===== config.mk =====
export PLATFORM = ihp-sg13g2
export DESIGN_NAME = reset_seq
export DESIGN_NICKNAME = d
export VERILOG_FILES = /design/src/rtl/reset_seq_pkg.sv /design/src/rtl/reset_sync.sv /design/src/rtl/reset_seq.sv
export SDC_FILE = /design/constraint.sdc
export NUM_CORES = 1
export LEC_CHECK = 0
export BUFFER_PORTS_ARGS = -buffer_cell sg13g2_buf_4
export CORE_ASPECT_RATIO = 1.25
export CORE_MARGIN = 22
export CORE_UTILIZATION = 30
export CTS_CLUSTER_SIZE = 4
export DETAILED_ROUTE_END_ITERATION = 10
export HOLD_SLACK_MARGIN = 0.15
export PLACE_DENSITY = 0.49
export SKIP_CTS_REPAIR_TIMING = 1
export SLEW_MARGIN = 40
export SYNTH_ARGS = -nofsm -noshare
export SYNTH_HDL_FRONTEND = slang
export SYNTH_HIERARCHICAL = 1
export SYNTH_SLANG_ARGS = --single-unit

===== constraint.sdc =====
create_clock -name clock -period 1.7 [get_ports clock]
set_clock_uncertainty 0.15 [all_clocks]
set_input_delay 0.51 -clock clock [delete_from_list [all_inputs] [get_ports clock]]
set_output_delay 0.51 -clock clock [all_outputs]
set_load 0.01 [all_outputs]

===== src/rtl/reset_seq_pkg.sv =====
// Shared types and widths for the staged reset sequencer.
package reset_seq_pkg;

  localparam int CNT_W   = 8;  // per-stage delay counter width
  localparam int STAGE_W = 4;  // stage index width (up to 16 stages)

  typedef enum logic [2:0] {
    HOLD  = 3'd0,
    DELAY = 3'd1,
    ACK   = 3'd2,
    RUN   = 3'd3,
    DOWN  = 3'd4,
    FAULT = 3'd5
  } state_t;

  // Saturating increment: the delay counter must stick at all-ones, never wrap.
  function automatic logic [CNT_W-1:0] sat_inc(input logic [CNT_W-1:0] v);
    return (v == '1) ? v : v + 1'b1;
  endfunction

endpackage


===== src/rtl/reset_sync.sv =====
// Two-flop reset synchroniser: asserts asynchronously, deasserts on the
// second rising clock edge after reset_i falls.
module reset_sync (
  input  logic clock,
  input  logic reset_i,
  output logic rst_sync
);

  logic [1:0] sync_pipe;

  // Shift zeros in once the external reset is gone.
  always_ff @(posedge clock or posedge reset_i) begin
    if (reset_i) sync_pipe <= 2'b11;
    else         sync_pipe <= {sync_pipe[0], 1'b0};
  end

  assign rst_sync = sync_pipe[1];

endmodule


===== src/rtl/reset_seq.sv =====
// Staged reset sequencer: releases N downstream resets in ascending order,
// waiting D cycles per stage and then for that stage's acknowledge; a restart
// request reasserts them in descending order and re-runs the release.
// Optional feature macro: RESET_SEQ_TIMEOUT_EN -- bounds the acknowledge wait
// to T cycles and parks in FAULT (all resets asserted) on expiry.
module reset_seq
  import reset_seq_pkg::*;
#(
  parameter int N = 4,
  parameter int D = 4,
  parameter int T = 16
) (
  input  logic               clock,
  input  logic               reset_i,
  input  logic               req_i,
  input  logic [N-1:0]       ack_i,
  output logic [N-1:0]       rst_o,
  output logic [STAGE_W-1:0] stage_o,
  output logic               done_o,
  output logic               fault_o
);

  localparam logic [CNT_W-1:0]   D_LAST = CNT_W'(D - 1);
  localparam logic [STAGE_W-1:0] K_LAST = STAGE_W'(N - 1);

  state_t             state, state_d;
  logic [CNT_W-1:0]   cnt, cnt_d;
  logic [STAGE_W-1:0] k, k_d;
  logic [N-1:0]       rst_q, rst_d;
  logic [N-1:0]       sel;
  logic               srst;
  logic               ack_k;
  logic               cnt_hit;

`ifdef RESET_SEQ_TIMEOUT_EN
  localparam logic [15:0] TMO_LAST = 16'(T - 1);
  logic [15:0] tmr, tmr_d;
`endif

  reset_sync u_sync (
    .clock    (clock),
    .reset_i  (reset_i),
    .rst_sync (srst)
  );

  // One-hot select of the current stage; avoids indexing with a wider k.
  always_comb begin
    sel = '0;
    for (int i = 0; i < N; i++) sel[i] = (k == STAGE_W'(i));
  end

  // Only the current stage's acknowledge matters; other bits are ignored.
  assign ack_k   = |(ack_i & sel);
  assign cnt_hit = (cnt == D_LAST);

  // Next-state, counter, stage index and reset-vector update.
  always_comb begin
    state_d = state;
    cnt_d   = cnt;
    k_d     = k;
    rst_d   = rst_q;
`ifdef RESET_SEQ_TIMEOUT_EN
    tmr_d   = tmr;
`endif
    case (state)
      HOLD: begin
        rst_d = '1;
        k_d   = '0;
        cnt_d = '0;
        if (!srst) state_d = DELAY;
      end
      DELAY: begin
        if (cnt_hit) begin
          rst_d   = rst_q & ~sel;
          cnt_d   = '0;
          state_d = ACK;
`ifdef RESET_SEQ_TIMEOUT_EN
          tmr_d   = '0;
`endif
        end else begin
          cnt_d = sat_inc(cnt);
        end
      end
      ACK: begin
        if (ack_k) begin
          cnt_d = '0;
          if (k == K_LAST) begin
            state_d = RUN;
          end else begin
            k_d     = k + 1'b1;
            state_d = DELAY;
          end
        end
`ifdef RESET_SEQ_TIMEOUT_EN
        else if (tmr == TMO_LAST) begin
          state_d = FAULT;
          rst_d   = '1;
        end else begin
          tmr_d = tmr + 1'b1;
        end
`endif
      end
      RUN: begin
        if (req_i) begin
          state_d = DOWN;
          k_d     = K_LAST;
          cnt_d   = '0;
        end
      end
      DOWN: begin
        if (cnt_hit) begin
          rst_d = rst_q | sel;
          cnt_d = '0;
          if (k == '0) state_d = DELAY;
          else         k_d     = k - 1'b1;
        end else begin
          cnt_d = sat_inc(cnt);
        end
      end
`ifdef RESET_SEQ_TIMEOUT_EN
      FAULT: begin
        rst_d = '1;
        if (req_i) begin
          state_d = DELAY;
          k_d     = '0;
          cnt_d   = '0;
        end
      end
`endif
      default: state_d = HOLD;
    endcase
  end

  // Sequencer state; reset_i forces the safe state immediately.
  always_ff @(posedge clock or posedge reset_i) begin
    if (reset_i) begin
      state <= HOLD;
      cnt   <= '0;
      k     <= '0;
      rst_q <= '1;
    end else begin
      state <= state_d;
      cnt   <= cnt_d;
      k     <= k_d;
      rst_q <= rst_d;
    end
  end

`ifdef RESET_SEQ_TIMEOUT_EN
  // Acknowledge-wait timer, cleared on each entry into ACK.
  always_ff @(posedge clock or posedge reset_i) begin
    if (reset_i) tmr <= '0;
    else         tmr <= tmr_d;
  end

  assign fault_o = (state == FAULT);
`else
  // Timeout parameter has no role in this build.
  logic unused_tmo;
  assign unused_tmo = ^16'(T);
  assign fault_o    = 1'b0;
`endif

  assign rst_o   = rst_q;
  assign done_o  = (state == RUN);
  assign stage_o = (state == DELAY || state == ACK || state == DOWN) ? k : '0;

endmodule


===== ihp-sg13g2_excerpts/config.mk =====
# Some lines of ihp-sg13g2/config.mk
# A value set with ?= is a default, which the design's own settings replace.
export DONT_USE_CELLS += \
sg13g2_lgcp_1 \
sg13g2_sighold \
sg13g2_slgcp_1 \
sg13g2_dfrbp_2
export MIN_ROUTING_LAYER    ?= Metal2
export MAX_ROUTING_LAYER    ?= Metal5

===== ihp-sg13g2_excerpts/tech.lef =====
# Some lines of ihp-sg13g2/lef/sg13g2_tech.lef
LAYER Metal1
  TYPE ROUTING ;
  DIRECTION HORIZONTAL ;
  PITCH 0.42 ;
  WIDTH 0.16 ;
END Metal1
LAYER Metal2
  TYPE ROUTING ;
  DIRECTION VERTICAL ;
  PITCH 0.48 ;
  WIDTH 0.20 ;
END Metal2
LAYER Metal3
  TYPE ROUTING ;
  DIRECTION HORIZONTAL ;
  PITCH 0.42 ;
  WIDTH 0.20 ;
END Metal3
LAYER Metal4
  TYPE ROUTING ;
  DIRECTION VERTICAL ;
  PITCH 0.48 ;
  WIDTH 0.20 ;
END Metal4
LAYER Metal5
  TYPE ROUTING ;
  DIRECTION HORIZONTAL ;
  PITCH 0.42 ;
  WIDTH 0.20 ;
END Metal5
# Some lines of ihp-sg13g2/lef/sg13g2_stdcell.lef
SITE CoreSite
  CLASS CORE ;
  SIZE 0.48 BY 3.78 ;
END CoreSite

===== ihp-sg13g2_excerpts/setRC.tcl =====
# Some lines of ihp-sg13g2/setRC.tcl
# kohm/um and pF/um, for estimates until the routed wires are extracted.
set_layer_rc -layer Metal2 -resistance 2.53519E-03 -capacitance 1.69121E-04
set_layer_rc -layer Metal3 -resistance 1.54329E-03 -capacitance 1.82832E-04
set_layer_rc -layer Metal4 -resistance 6.31424E-04 -capacitance 1.66454E-04
set_layer_rc -layer Metal5 -resistance 6.84051E-04 -capacitance 8.57431E-05
set_wire_rc -signal -resistance 2.07259E-03 -capacitance 1.73072E-04
set_wire_rc -clock -resistance 2.48603E-03 -capacitance 1.44812E-04

===== ihp-sg13g2_excerpts/cells.lib =====
/* An excerpt, not the whole library; the values are those that the flow read. It holds, for a
   selection of cell families, the type with the most total area after synthesis (run 1). It also
   covers part of the worst setup path after layout (run 1). Some of that path's arcs have their
   delay table, in full. Of an arc's conditions, only those that set its delay on the path are kept.
   Other cells, attributes and tables are omitted. */
/* ihp-sg13g2/lib/sg13g2_stdcell_typ_1p20V_25C.lib */
library (sg13g2_stdcell_typ_1p20V_25C) {
  delay_model : table_lookup;
  capacitive_load_unit (1,pf);
  leakage_power_unit : "1pW";
  time_unit : "1ns";
  voltage_unit : "1V";
  nom_temperature : 25;
  nom_voltage : 1.2;
  operating_conditions (sg13g2_stdcell_typ_1p20V_25C) {
    process : 1;
    temperature : 25;
    voltage : 1.2;
  }
  lu_table_template (TIMING_DELAY_7x7ds1) {
    variable_1 : input_net_transition;
    variable_2 : total_output_net_capacitance;
  }
  cell (sg13g2_a21oi_1) {
    area : 9.072;
    cell_leakage_power : 114.477;
    pin (Y) {
      direction : "output";
      function : "!((A1*A2)+B1)";
    }
    pin (A1) {
      direction : "input";
      capacitance : 0.00301392;
    }
    pin (A2) {
      direction : "input";
      capacitance : 0.00304949;
    }
    pin (B1) {
      direction : "input";
      capacitance : 0.00287829;
    }
  }
  cell (sg13g2_dfrbpq_1) {
    area : 48.9888;
    cell_leakage_power : 510.516;
    pin (Q) {
      direction : "output";
      function : "IQ";
    }
    pin (CLK) {
      direction : "input";
      capacitance : 0.00276968;
    }
    pin (D) {
      direction : "input";
      capacitance : 0.00141962;
    }
    pin (RESET_B) {
      direction : "input";
      capacitance : 0.00508666;
    }
    ff (IQ,IQN) {
      clear : "RESET_B'";
      clocked_on : "CLK";
      next_state : "D";
    }
  }
  cell (sg13g2_dfrbpq_2) {
    area : 50.8032;
    pin (Q) {
      direction : "output";
      function : "IQ";
      timing () {
        related_pin : "CLK";
        timing_sense : non_unate;
        timing_type : rising_edge;
        cell_rise (TIMING_DELAY_7x7ds1) {
          index_1 ("0.0186, 0.0966, 0.174, 0.3294, 0.6408, 1.263, 2.5074");
          index_2 ("0.001, 0.0468, 0.078, 0.1296, 0.216, 0.36, 0.6");
          values ( \
            "0.167479, 0.239245, 0.282804, 0.354412, 0.474129, 0.673521, 1.006", \
            "0.205028, 0.276785, 0.320311, 0.392013, 0.511729, 0.711206, 1.04357", \
            "0.230715, 0.302456, 0.345941, 0.417511, 0.537241, 0.736556, 1.0695", \
            "0.269105, 0.340814, 0.384362, 0.455974, 0.575667, 0.774967, 1.10725", \
            "0.3243, 0.396061, 0.439583, 0.511148, 0.630938, 0.830225, 1.16242", \
            "0.400433, 0.47233, 0.515871, 0.587529, 0.707205, 0.906748, 1.23883", \
            "0.502744, 0.575123, 0.618683, 0.690349, 0.810033, 1.00941, 1.34157" \
          );
        }
      }
    }
    pin (CLK) {
      direction : "input";
      capacitance : 0.00277906;
    }
    pin (D) {
      direction : "input";
      capacitance : 0.00142328;
    }
    pin (RESET_B) {
      direction : "input";
      capacitance : 0.00513072;
    }
    ff (IQ,IQN) {
      clear : "RESET_B'";
      clocked_on : "CLK";
      next_state : "D";
    }
  }
  cell (sg13g2_nand2_1) {
    area : 7.2576;
    pin (Y) {
      direction : "output";
      function : "!(A*B)";
      timing () {
        related_pin : "B";
        timing_sense : negative_unate;
        timing_type : combinational;
        cell_rise (TIMING_DELAY_7x7ds1) {
          index_1 ("0.0186, 0.0966, 0.174, 0.3294, 0.6408, 1.263, 2.5074");
          index_2 ("0.001, 0.0234, 0.039, 0.0648, 0.108, 0.18, 0.3");
          values ( \
            "0.0264791, 0.090237, 0.133536, 0.204924, 0.324401, 0.523744, 0.855106", \
            "0.0522366, 0.133473, 0.178013, 0.249646, 0.36911, 0.568743, 0.899858", \
            "0.0659379, 0.1681, 0.217453, 0.29175, 0.411651, 0.610547, 0.942475", \
            "0.0840519, 0.222351, 0.284003, 0.369849, 0.497313, 0.699015, 1.03054", \
            "0.106256, 0.301444, 0.384298, 0.495999, 0.649235, 0.869541, 1.20945", \
            "0.131124, 0.403961, 0.522651, 0.673976, 0.877915, 1.15026, 1.53505", \
            "0.154918, 0.530652, 0.699457, 0.919187, 1.20134, 1.57142, 2.06205" \
          );
        }
      }
    }
    pin (A) {
      direction : "input";
      capacitance : 0.00288593;
    }
    pin (B) {
      direction : "input";
      capacitance : 0.00297812;
    }
  }
  cell (sg13g2_o21ai_1) {
    area : 9.072;
    cell_leakage_power : 126.64;
    pin (Y) {
      direction : "output";
      function : "!((A1+A2)*B1)";
    }
    pin (A1) {
      direction : "input";
      capacitance : 0.00337155;
    }
    pin (A2) {
      direction : "input";
      capacitance : 0.0033406;
    }
    pin (B1) {
      direction : "input";
      capacitance : 0.00320963;
    }
  }
  cell (sg13g2_xor2_1) {
    area : 14.5152;
    pin (X) {
      direction : "output";
      function : "(A^B)";
      timing () {
        related_pin : "B";
        timing_sense : positive_unate;
        timing_type : combinational;
        when : "!A";
        cell_rise (TIMING_DELAY_7x7ds1) {
          index_1 ("0.0186, 0.0966, 0.174, 0.3294, 0.6408, 1.263, 2.5074");
          index_2 ("0.001, 0.0234, 0.039, 0.0648, 0.108, 0.18, 0.3");
          values ( \
            "0.0748588, 0.203347, 0.292217, 0.440351, 0.688996, 1.10486, 1.79748", \
            "0.106176, 0.236836, 0.326459, 0.474968, 0.723575, 1.1395, 1.83238", \
            "0.127468, 0.258204, 0.347816, 0.496313, 0.745252, 1.16054, 1.85355", \
            "0.158904, 0.289961, 0.379787, 0.528071, 0.776976, 1.1926, 1.8856", \
            "0.203132, 0.33678, 0.426962, 0.574869, 0.823816, 1.23898, 1.93141", \
            "0.26273, 0.40308, 0.493507, 0.641577, 0.890709, 1.30495, 1.99694", \
            "0.338786, 0.497061, 0.586137, 0.734581, 0.983348, 1.39776, 2.08997" \
          );
        }
      }
    }
    pin (A) {
      direction : "input";
      capacitance : 0.00574527;
    }
    pin (B) {
      direction : "input";
      capacitance : 0.00513561;
    }
  }
}

# Use of the excerpt's cells after synthesis (run 1)
[synth_cell_usage]
columns = ["lib_cell", "n", "total_area_um2"]
rows = [
  ["dfrbpq_1", 21, 1028.8],
  ["o21ai_1", 21, 190.5],
  ["a21oi_1", 18, 163.3],
  ["nand2_1", 14, 101.6],
  ["xor2_1", 1, 14.5],
  ["other types (31)", 112, 1155.6],
  ["all cells", 187, 2654.3],
]

# Cell delays on the worst setup path of the routed design (run 1)
# Extracted parasitics: loads include the wires, and delays are computed at the effective capacitance, not at the whole load.
[layout_launch]
path_type = "reg2out"
launch_clk_at_ns = 0.1967
[layout_path_arcs]
columns = ["lib_cell", "arc", "edges", "input_wire_delay_ns", "in_slew_ns", "load_cap_pF", "cell_delay_ns"]
rows = [
  ["dfrbpq_2", "CLK->Q", "rise->rise", 0.0000, 0.0444, 0.0363, 0.2347],
  ["xor2_1", "B->X", "rise->rise", 0.0006, 0.0841, 0.0118, 0.1641],
  ["nand2_2", "B->Y", "rise->fall", 0.0000, 0.1231, 0.0184, 0.1070],
  ["nand2_1", "B->Y", "fall->rise", 0.0003, 0.0745, 0.0077, 0.0678],
  ["and2_1", "B->X", "rise->rise", 0.0000, 0.0526, 0.0053, 0.0977],
  ["buf_4", "A->X", "rise->rise", 0.0001, 0.0373, 0.0176, 0.0944],
]
[layout_path_end]
arrival_time_ns = 0.9636
required_ns = 1.0400
setup_slack_ns = 0.0764

==> results of run 1 <==
==> per-layer routing <==
layer | global-route usage [%] | share of wire, %
Metal2 | 10.38 | 56
Metal3 | 6.048 | 43
Metal4 | 0 | 1.1
Metal5 | 0 | 0
==> kinds of logic (layout without fill, tap and decap cells) <==
group / after synthesis / count (layout) / synth area share, %
AOI/OAI and AO/OA: 50 / 50 / 18.72
buffers and inverters: 27 / 61 / 9.023
other: 2 / 2 / 0.5469
xor gates and xnor gates: 1 / 1 / 0.5469
DFF: 21 / 21 / 38.76
and+or+nand+nor: 82 / 82 / 29.67
muxes: 4 / 4 / 2.734
==> area by class of cell <==
class	instances	area share [%]
clock inverter	3	0.5451
tie	2	0.4846
multi-input combinational	137	45.91
inverter	16	3.089
clock buffer	5	2.423
sequential	21	34.46
timing repair buffer	37	13.08
==> placed cells by master, fill, tap and decap left out, drive strengths merged <==
cell type,n
xor2,1
nor2b,9
or3,1
inv,19
nand4,2
a21oi,18
and3,3
nand2,14
dlygate4sd3,1
nand3,11
o21ai,21
a221oi,6
nand2b,5
tiehi,1
a22oi,4
mux2,4
nor4,2
and4,1
dfrbpq,21
nand3b,1
and2,10
a21o,1
nor3,8
or4,2
nor2,11
or2,2
buf,41
tielo,1
==> stage by stage <==
step           setup TNS [ns]  hold WS (ns)  total power [mW]  utilization, %  setup WS (ns)
2_1_floorplan               0       0.03358            0.6543               -         0.1811
3_3_place_gp                0       0.03778            0.6651           33.55        0.05656
3_5_place_dp                0       0.03908            0.6653           33.55        0.03681
4_1_cts              -0.06004       0.05247            0.9057           34.58       -0.03067
5_1_grt                     0        0.1811            0.9296           34.94       0.002385
6_report                    0        0.1526            0.9005           34.94        0.07641
==> flip-flops by register name, summed over array words and instances, names as in the netlist <==
signal	count
k	4
rst_o	4
cnt	8
state	3
u_sync/sync_pipe	2
==> where the power goes <==
| group | internal [mW] | switching (mW) |
|---|---|---|
| combinational | 0.00958 | 0.00921 |
| clock | 0.114 | 0.128 |
| sequential | 0.639 | 0.000356 |
==> worst min-delay path, stage by stage (launching register included) <==
cell      delay (ns)
dfrbpq_1        0.17
inv_1           0.04
a22oi_1         0.05
==> how the worst max path moves through the flow <==
stage	startpoint	end	depth (start not counted)
finish	state[2]	stage_o[2]	5
global route	state[0]	stage_o[1]	5
CTS	state[2]	stage_o[1]	5
detailed placement	ack_i[2]	state[2]	8
global placement	ack_i[2]	state[0]	8
floorplan	ack_i[1]	state[0]	6
==> results.md, run 1 <==
Synth:
- After synthesis, the mean cell area works out to 14.20 µm².
- Yosys attributes the largest share of cell area to dfrbpq_1 39%, o21ai_1 7.2%, a21oi_1 6.2%.
- The biggest area contributor in the post-synthesis netlist is dfrbpq_1.
- The number of nets in the synthesized netlist is 194.
- The post-synthesis instance area is 0.002654 mm².
- After synthesis, the most frequently instantiated cells are 21 x dfrbpq_1, 21 x o21ai_1, 18 x a21oi_1.
- Sequential elements use 38.76% of the synthesized area.
- The fraction of synthesized cell area taken by the top area cell type is 38.76%.
- During synthesis, Yosys emitted a total of 4 warnings.
- The post-synthesis instance total is 187.
- Counting flops and latches in the post-synthesis netlist gives 21.
- The prevailing post-synth register cell is dfrbpq_1.
- Synthesis instantiated 36 different standard cells from the library.

GRT:
- The number of global-route vias before repair is 1390.
- The first-pass GRT wire length is 8301 µm.
- For this run, the total global-route usage over all layers was measured as 3.975%.
- The number of antenna violations at the first check in global routing came to 0.
- After global routing the overflow that remains totals 0.
- The maximum number of pins on one net before global-route repair is 9.

Detailed routing:
- The number of violations reported at the end of detailed-routing iteration 0 is 93.
- The first detailed-routing pass ran for 4 iterations.
- The number of nets with antenna violations after routing is 0.
- In the detailed route, the total length drawn on Metal3 is 2217 µm.
- Using the TritonRoute via totals, the vias-per-cell ratio works out to 6.122.
- The Metal2 routed wirelength after detailed routing is 2857 µm.
- In the routed design, unresolved DRC markers number 0.
- Detailed routing placed a total of 58 µm of wire on Metal4.
- The routed layout has 1353 vias.
- The aggregate routed wire length is 5133 µm.
- After detailed routing, the average wire length per cell comes to 23.23 µm.

Clock network:
- The cell sitting at the root of the clock tree is a buf_4.
- In this run the deepest clock path goes through 2 buffers.
- The count of H-tree levels built during CTS is 2.
- The CTS tree is built.
- Clock-pin slew was measured on the worst setup and hold paths at 0.05 ns.
- The clock latency on the worst-skew pair is 0.20 ns.
- The TritonCTS buffer count is 5.
- CTS saw 21 sinks.

Floorplan:
- The starting utilization of the core area is 30.96%.
- The die is 128.1 µm wide.
- The core outline area is 0.008573 mm².
- The die is 149.2 µm tall.
- The flow inserted 0 tap cells.
- The number of top-level pins is 17.
- Row generation in the floorplan step produced 27 rows.
- The die covers 0.01911 mm².

Power and ir drop:
- The power density over the cells is 300.6 mW/mm².
- The worst IR drop on VDD is 2.009 mV.
- For this design the static power due to leakage is 353.4 nW.

Finish:
- The flip-flop and latch area is 0.001032 mm².
- Once layout is done, the placed cells without fillers occupy 0.002996 mm².
- Excluding fillers, the count of instances in the completed layout stands at 221.
- 0 antenna diodes ended up in the layout.
- The fraction of final layout cells with drive strength greater than 1 is 17.19%.
- The total of fill cells in the finished design is 604.
- The number of nets in the layout is 227.
- In the final layout, the multi-input gates occupy 0.001375 mm².
- The relative area change from synthesis to final layout is 12.85%.

Place:
- The final weighted congestion in routability-driven placement is 0.4783.
- The count of buffers added on input and output ports is 15.
- Detailed placement finished with a half-perimeter wire length of 3954 µm.
- The number of cells after detailed placement is 211.
- Summing all placed instances gives a cell area of 0.002876 mm².

Setup path:
- In this design, the stage delay of the slowest critical-path cell is 0.23 ns.
- The critical-path maximum fanout is 6.
- The setup slack of the worst register-to-register path is 0.19 ns.
- Together, buffers and inverters on the worst path number 1.
- STA puts the critical path data required time at 1.04 ns.
- The slowest stage of the critical path is the dfrbpq_2 cell.
- Traced cell by cell, the critical path runs through xor2_1 -> nand2_2 -> nand2_1 -> and2_1 -> buf_4.
- STA puts the critical path data arrival time at 0.96 ns.
- The startpoint identified for the worst register-to-register timing path is cnt[4].
- The endpoint type of the worst setup path is an output pin.
- The start-to-end type of the worst setup path is reg -> out.
- The gate family responsible for the most delay along the worst path is simple AND/OR/NAND/NOR gates.
- The number of cells on the worst reg-to-reg path is 5.
- STA classifies the critical path startpoint as a flop.
- The worst register-to-register path ends at k[1].

STA:
- Setup violations remaining at the end of the flow were counted as 0.
- For the pin with the worst max-slew slack, the measured transition is 0.2889 ns.
- The number of hold violations in the final report was 0.
- The clock period minus final worst setup slack is 1.624 ns.
- The final critical path takes up 95.51% of the cycle.
- The worst slew margin relative to its limit is 88.48%.
- The number of max-fanout violations in the final report is 0.
- Setup repair after global routing left no endpoint under its margin.
- Derived from the worst setup path, the maximum achievable clock frequency is 615.9 MHz.
- The max-slew violation count was 0.

Min path:
- The number of instances on the worst hold path is 2.
- The worst hold-check path type is reg -> reg.
- The hold-critical path endpoint is rst_o[1].
- The startpoint of the worst hold path is rst_o[1].

Outcome:
- The flow ran to the end, and the final reports show no timing, DRC or antenna violations.

Flow run:
- The tool flagged a number of max-cap violations equal to 0.
Note: power is estimated with default switching activity, not from simulation.
==> run 2, diff against run 1 <==
Settings changed: SETUP_SLACK_MARGIN set to 0.5.
==> results.md, run 2 (synthesis results as in run 1) <==
Outcome:
- The run finished with clean final reports.

Floorplan:
- From bottom edge to top edge, the die measures 149.2 µm.
- The count of inserted tapcells is 0.
- The starting utilization of the core area is 30.96%.
- The horizontal extent of the die is 128.1 µm.
- The core outline area is 0.008573 mm².
- The number of top-level pins is 17.
- The floorplan die area is 0.01911 mm².
- The number of standard-cell rows in the floorplan is 27.

STA:
- The max-slew violation count is 0.
- The number of max-fanout violations in the final report is 0.
- The clock period minus final worst setup slack is 1.620 ns.
- Headroom to the max-slew limit came out at 89.84%.
- Setup repair after global routing could not meet its margin everywhere.
- The post-route fraction of the period consumed by the critical path is 95.31%.
- Derived from the worst setup path, the maximum achievable clock frequency is 617.2 MHz.
- The number of hold violations in the final report is 0.
- The final number of setup-violating endpoints is 0.
- Setup slack closes at 0.07981 ns.
- The slew at the pin closest to its max-slew limit is 0.2547 ns.

Finish:
- For this run, the post-layout net count is 266.
- The flip-flop count of the largest register after layout is 8.
- The total of fill cells in the finished design is 566.
- Leaving out fill and tap cells, the most frequent cells in the layout are 46 x buf_1, 21 x o21ai_1, 17 x buf_4.
- In the final layout, the share of cells above drive strength 1 is 28.08%.
- Relative to the synthesized area, the layout overhead comes to 28.91%.
- The most frequent standard cell in the layout excluding fill and tap cells is buf_1.
- The top register by number of flip-flops is cnt.
- The utilization of the core after routing is 39.92%.
- The number of diodes added for antenna fixing is 0.

Setup path:
- The required time of the worst setup path is 1.04 ns.
- The startpoint identified for the worst register-to-register timing path is state[2].
- For this design, the slowest cell found on the critical path is dfrbpq_2.
- The endpoint type of the worst setup path is an output pin.
- Walking the worst path, the cells encountered are xor2_1 -> nand2_2 -> buf_2 -> a21oi_2 -> buf_8.
- The startpoint kind of the worst setup timing path is a flop.
- The number of cells on the worst reg-to-reg path is 14.
- The critical-path maximum fanout is 5.
- The reg-to-reg endpoint is cnt[0].
- The setup check on the worst reg-to-reg path leaves a slack of 0.13 ns.
- For the worst setup path, the data arrival time is 0.96 ns.
- For this run, the slowest stage of the critical path takes 0.20 ns.
- The critical path is of the reg -> out type.

Clock network:
- The TritonCTS buffer count is 5.
- The CTS tree is built.
- The longest clock path from root to sink contains 2 buffers.
- For the worst-skew pair, the clock arrives at the later sink with an insertion delay of 0.20 ns.
- The root buffer selected by CTS is buf_4.
- The clock-pin slew on the worst setup and hold paths is 0.05 ns.
- The H-tree generated during clock tree synthesis spans 2 levels.
- The tree built by TritonCTS fans out to 21 sinks.

Detailed routing:
- The remaining routing DRC violations is 0.
- The count of nets left with antenna violations once routing finished came out at 0.
- After detailed routing, the Metal3 layer carries 2190 µm of wire.
- After detailed routing, the average wire length per cell comes to 22.43 µm.
- The Metal2 routed wirelength after detailed routing is 3537 µm.
- The total length of routed Metal4 wires is 104 µm.
- For this block, the via count after detailed routing is 1517.
- The pre-antenna-repair detailed-routing pass consisted of 4 iterations.
- Summed over all layers, the routed wires come to 5832 µm.
- Dividing the detail-routed via count by the number of cells gives 5.835.
- After the first detailed-routing iteration, the DRC count stood at 64.

GRT:
- The number of antenna violations at the first check in global routing was 0.
- The aggregate global-route resource usage is 4.078%.
- The first global-routing pass estimated 8352 µm of wire.
- The number of global-route vias before repair is 1316.
- Entering global routing, the biggest net connects 9 pins.
- Summed over all layers, the global routing overflow is 0.

Place:
- The placement-stage worst setup slack is 0.09668 ns.
- The final weighted congestion in routability-driven placement is 0.4696.
- The number of buffers added on ports is 15.
- The wire-length estimate of the detail-placed layout is 4178 µm.

Min path:
- The startpoint identified for the worst hold timing path is rst_o[1].
- The path class of the tightest hold or removal check is reg -> reg.
- The worst hold path was traced through 2 stages.
- The path with the worst hold slack has its endpoint at rst_o[1].

Flow run:
- Max-cap violations in this run came to 0.

Power and ir drop:
- IR analysis of the VDD net gives a maximum drop of 1.527 mV.
- The total leakage power is 334.8 nW.
- Power spread over the standard cell area amounts to 263.2 mW/mm².
==> run 2: cell count changes in the layout (fill, tap and decap cells not counted), sizes merged <==
cell	previous run	this run
buf	41	80
==> run 2: final cells by class <==
| type | instances | area [µm²] | area share, % |
|---|---|---|---|
| Sequential cell | 21 | 1045 | 30.54 |
| Multi-Input combinational cell | 137 | 1433 | 41.89 |
| Clock inverter | 3 | 16.33 | 0.4772 |
| Clock buffer | 5 | 72.58 | 2.121 |
| Tie cell | 2 | 14.52 | 0.4242 |
| Inverter | 16 | 103.4 | 3.022 |
| Timing Repair Buffer | 76 | 736.6 | 21.53 |
==> run 2: worst max path at each step <==
| stage | from | to | slack, ns |
|---|---|---|---|
| global placement | ack_i[2] | state[0] | 0.10 |
| CTS | state[1] | stage_o[2] | -0.06 |
| detailed placement | ack_i[2] | state[0] | 0.1 |
| floorplan | ack_i[1] | state[0] | 0.20 |
| finish | state[2] | stage_o[0] | 0.08 |
| global route | state[2] | stage_o[0] | 0.02 |
==> run 2: where the power goes <==
part           total (mW)  internal [mW]  switching [mW]
sequential          0.641          0.640        0.000349
combinational      0.0189        0.00958         0.00932
clock               0.241          0.114           0.127
total               0.901          0.764           0.137
==> run 2: stage by stage <==
stage	instances	hold WS (ns)	area, µm²	setup TNS (ns)	power (mW)
3_3_place_gp	211	0.03452	2892	0	0.6655
3_5_place_dp	211	0.03422	2892	0	0.6651
2_1_floorplan	187	0.03358	2689	0	0.6545
4_1_cts	219	0.04674	2981	-0.1762	0.9043
6_report	260	0.1524	3422	0	0.9006
5_1_grt	260	0.1784	3422	0	0.9292
==> run 2: routing by layer <==
| metal | share of wire, % | vias to the layer above | global-route usage (%) |
|---|---|---|---|
| Metal5 | 0 | - | 0 |
| Metal4 | 1.8 | 0 | 0 |
| Metal3 | 38 | 22 | 5.706 |
| Metal2 | 61 | 687 | 11.31 |
| Metal1 | - | 808 | - |
==> run 2: critical path: cells and delay by family, from the launching register on <==
family	cells	cell delay [ns]
XOR/XNOR	1	0.16
buffers and inverters	2	0.20
flip-flops	1	0.20
AO/OA/AOI/OAI	1	0.07
AND/OR/NAND/NOR	1	0.13
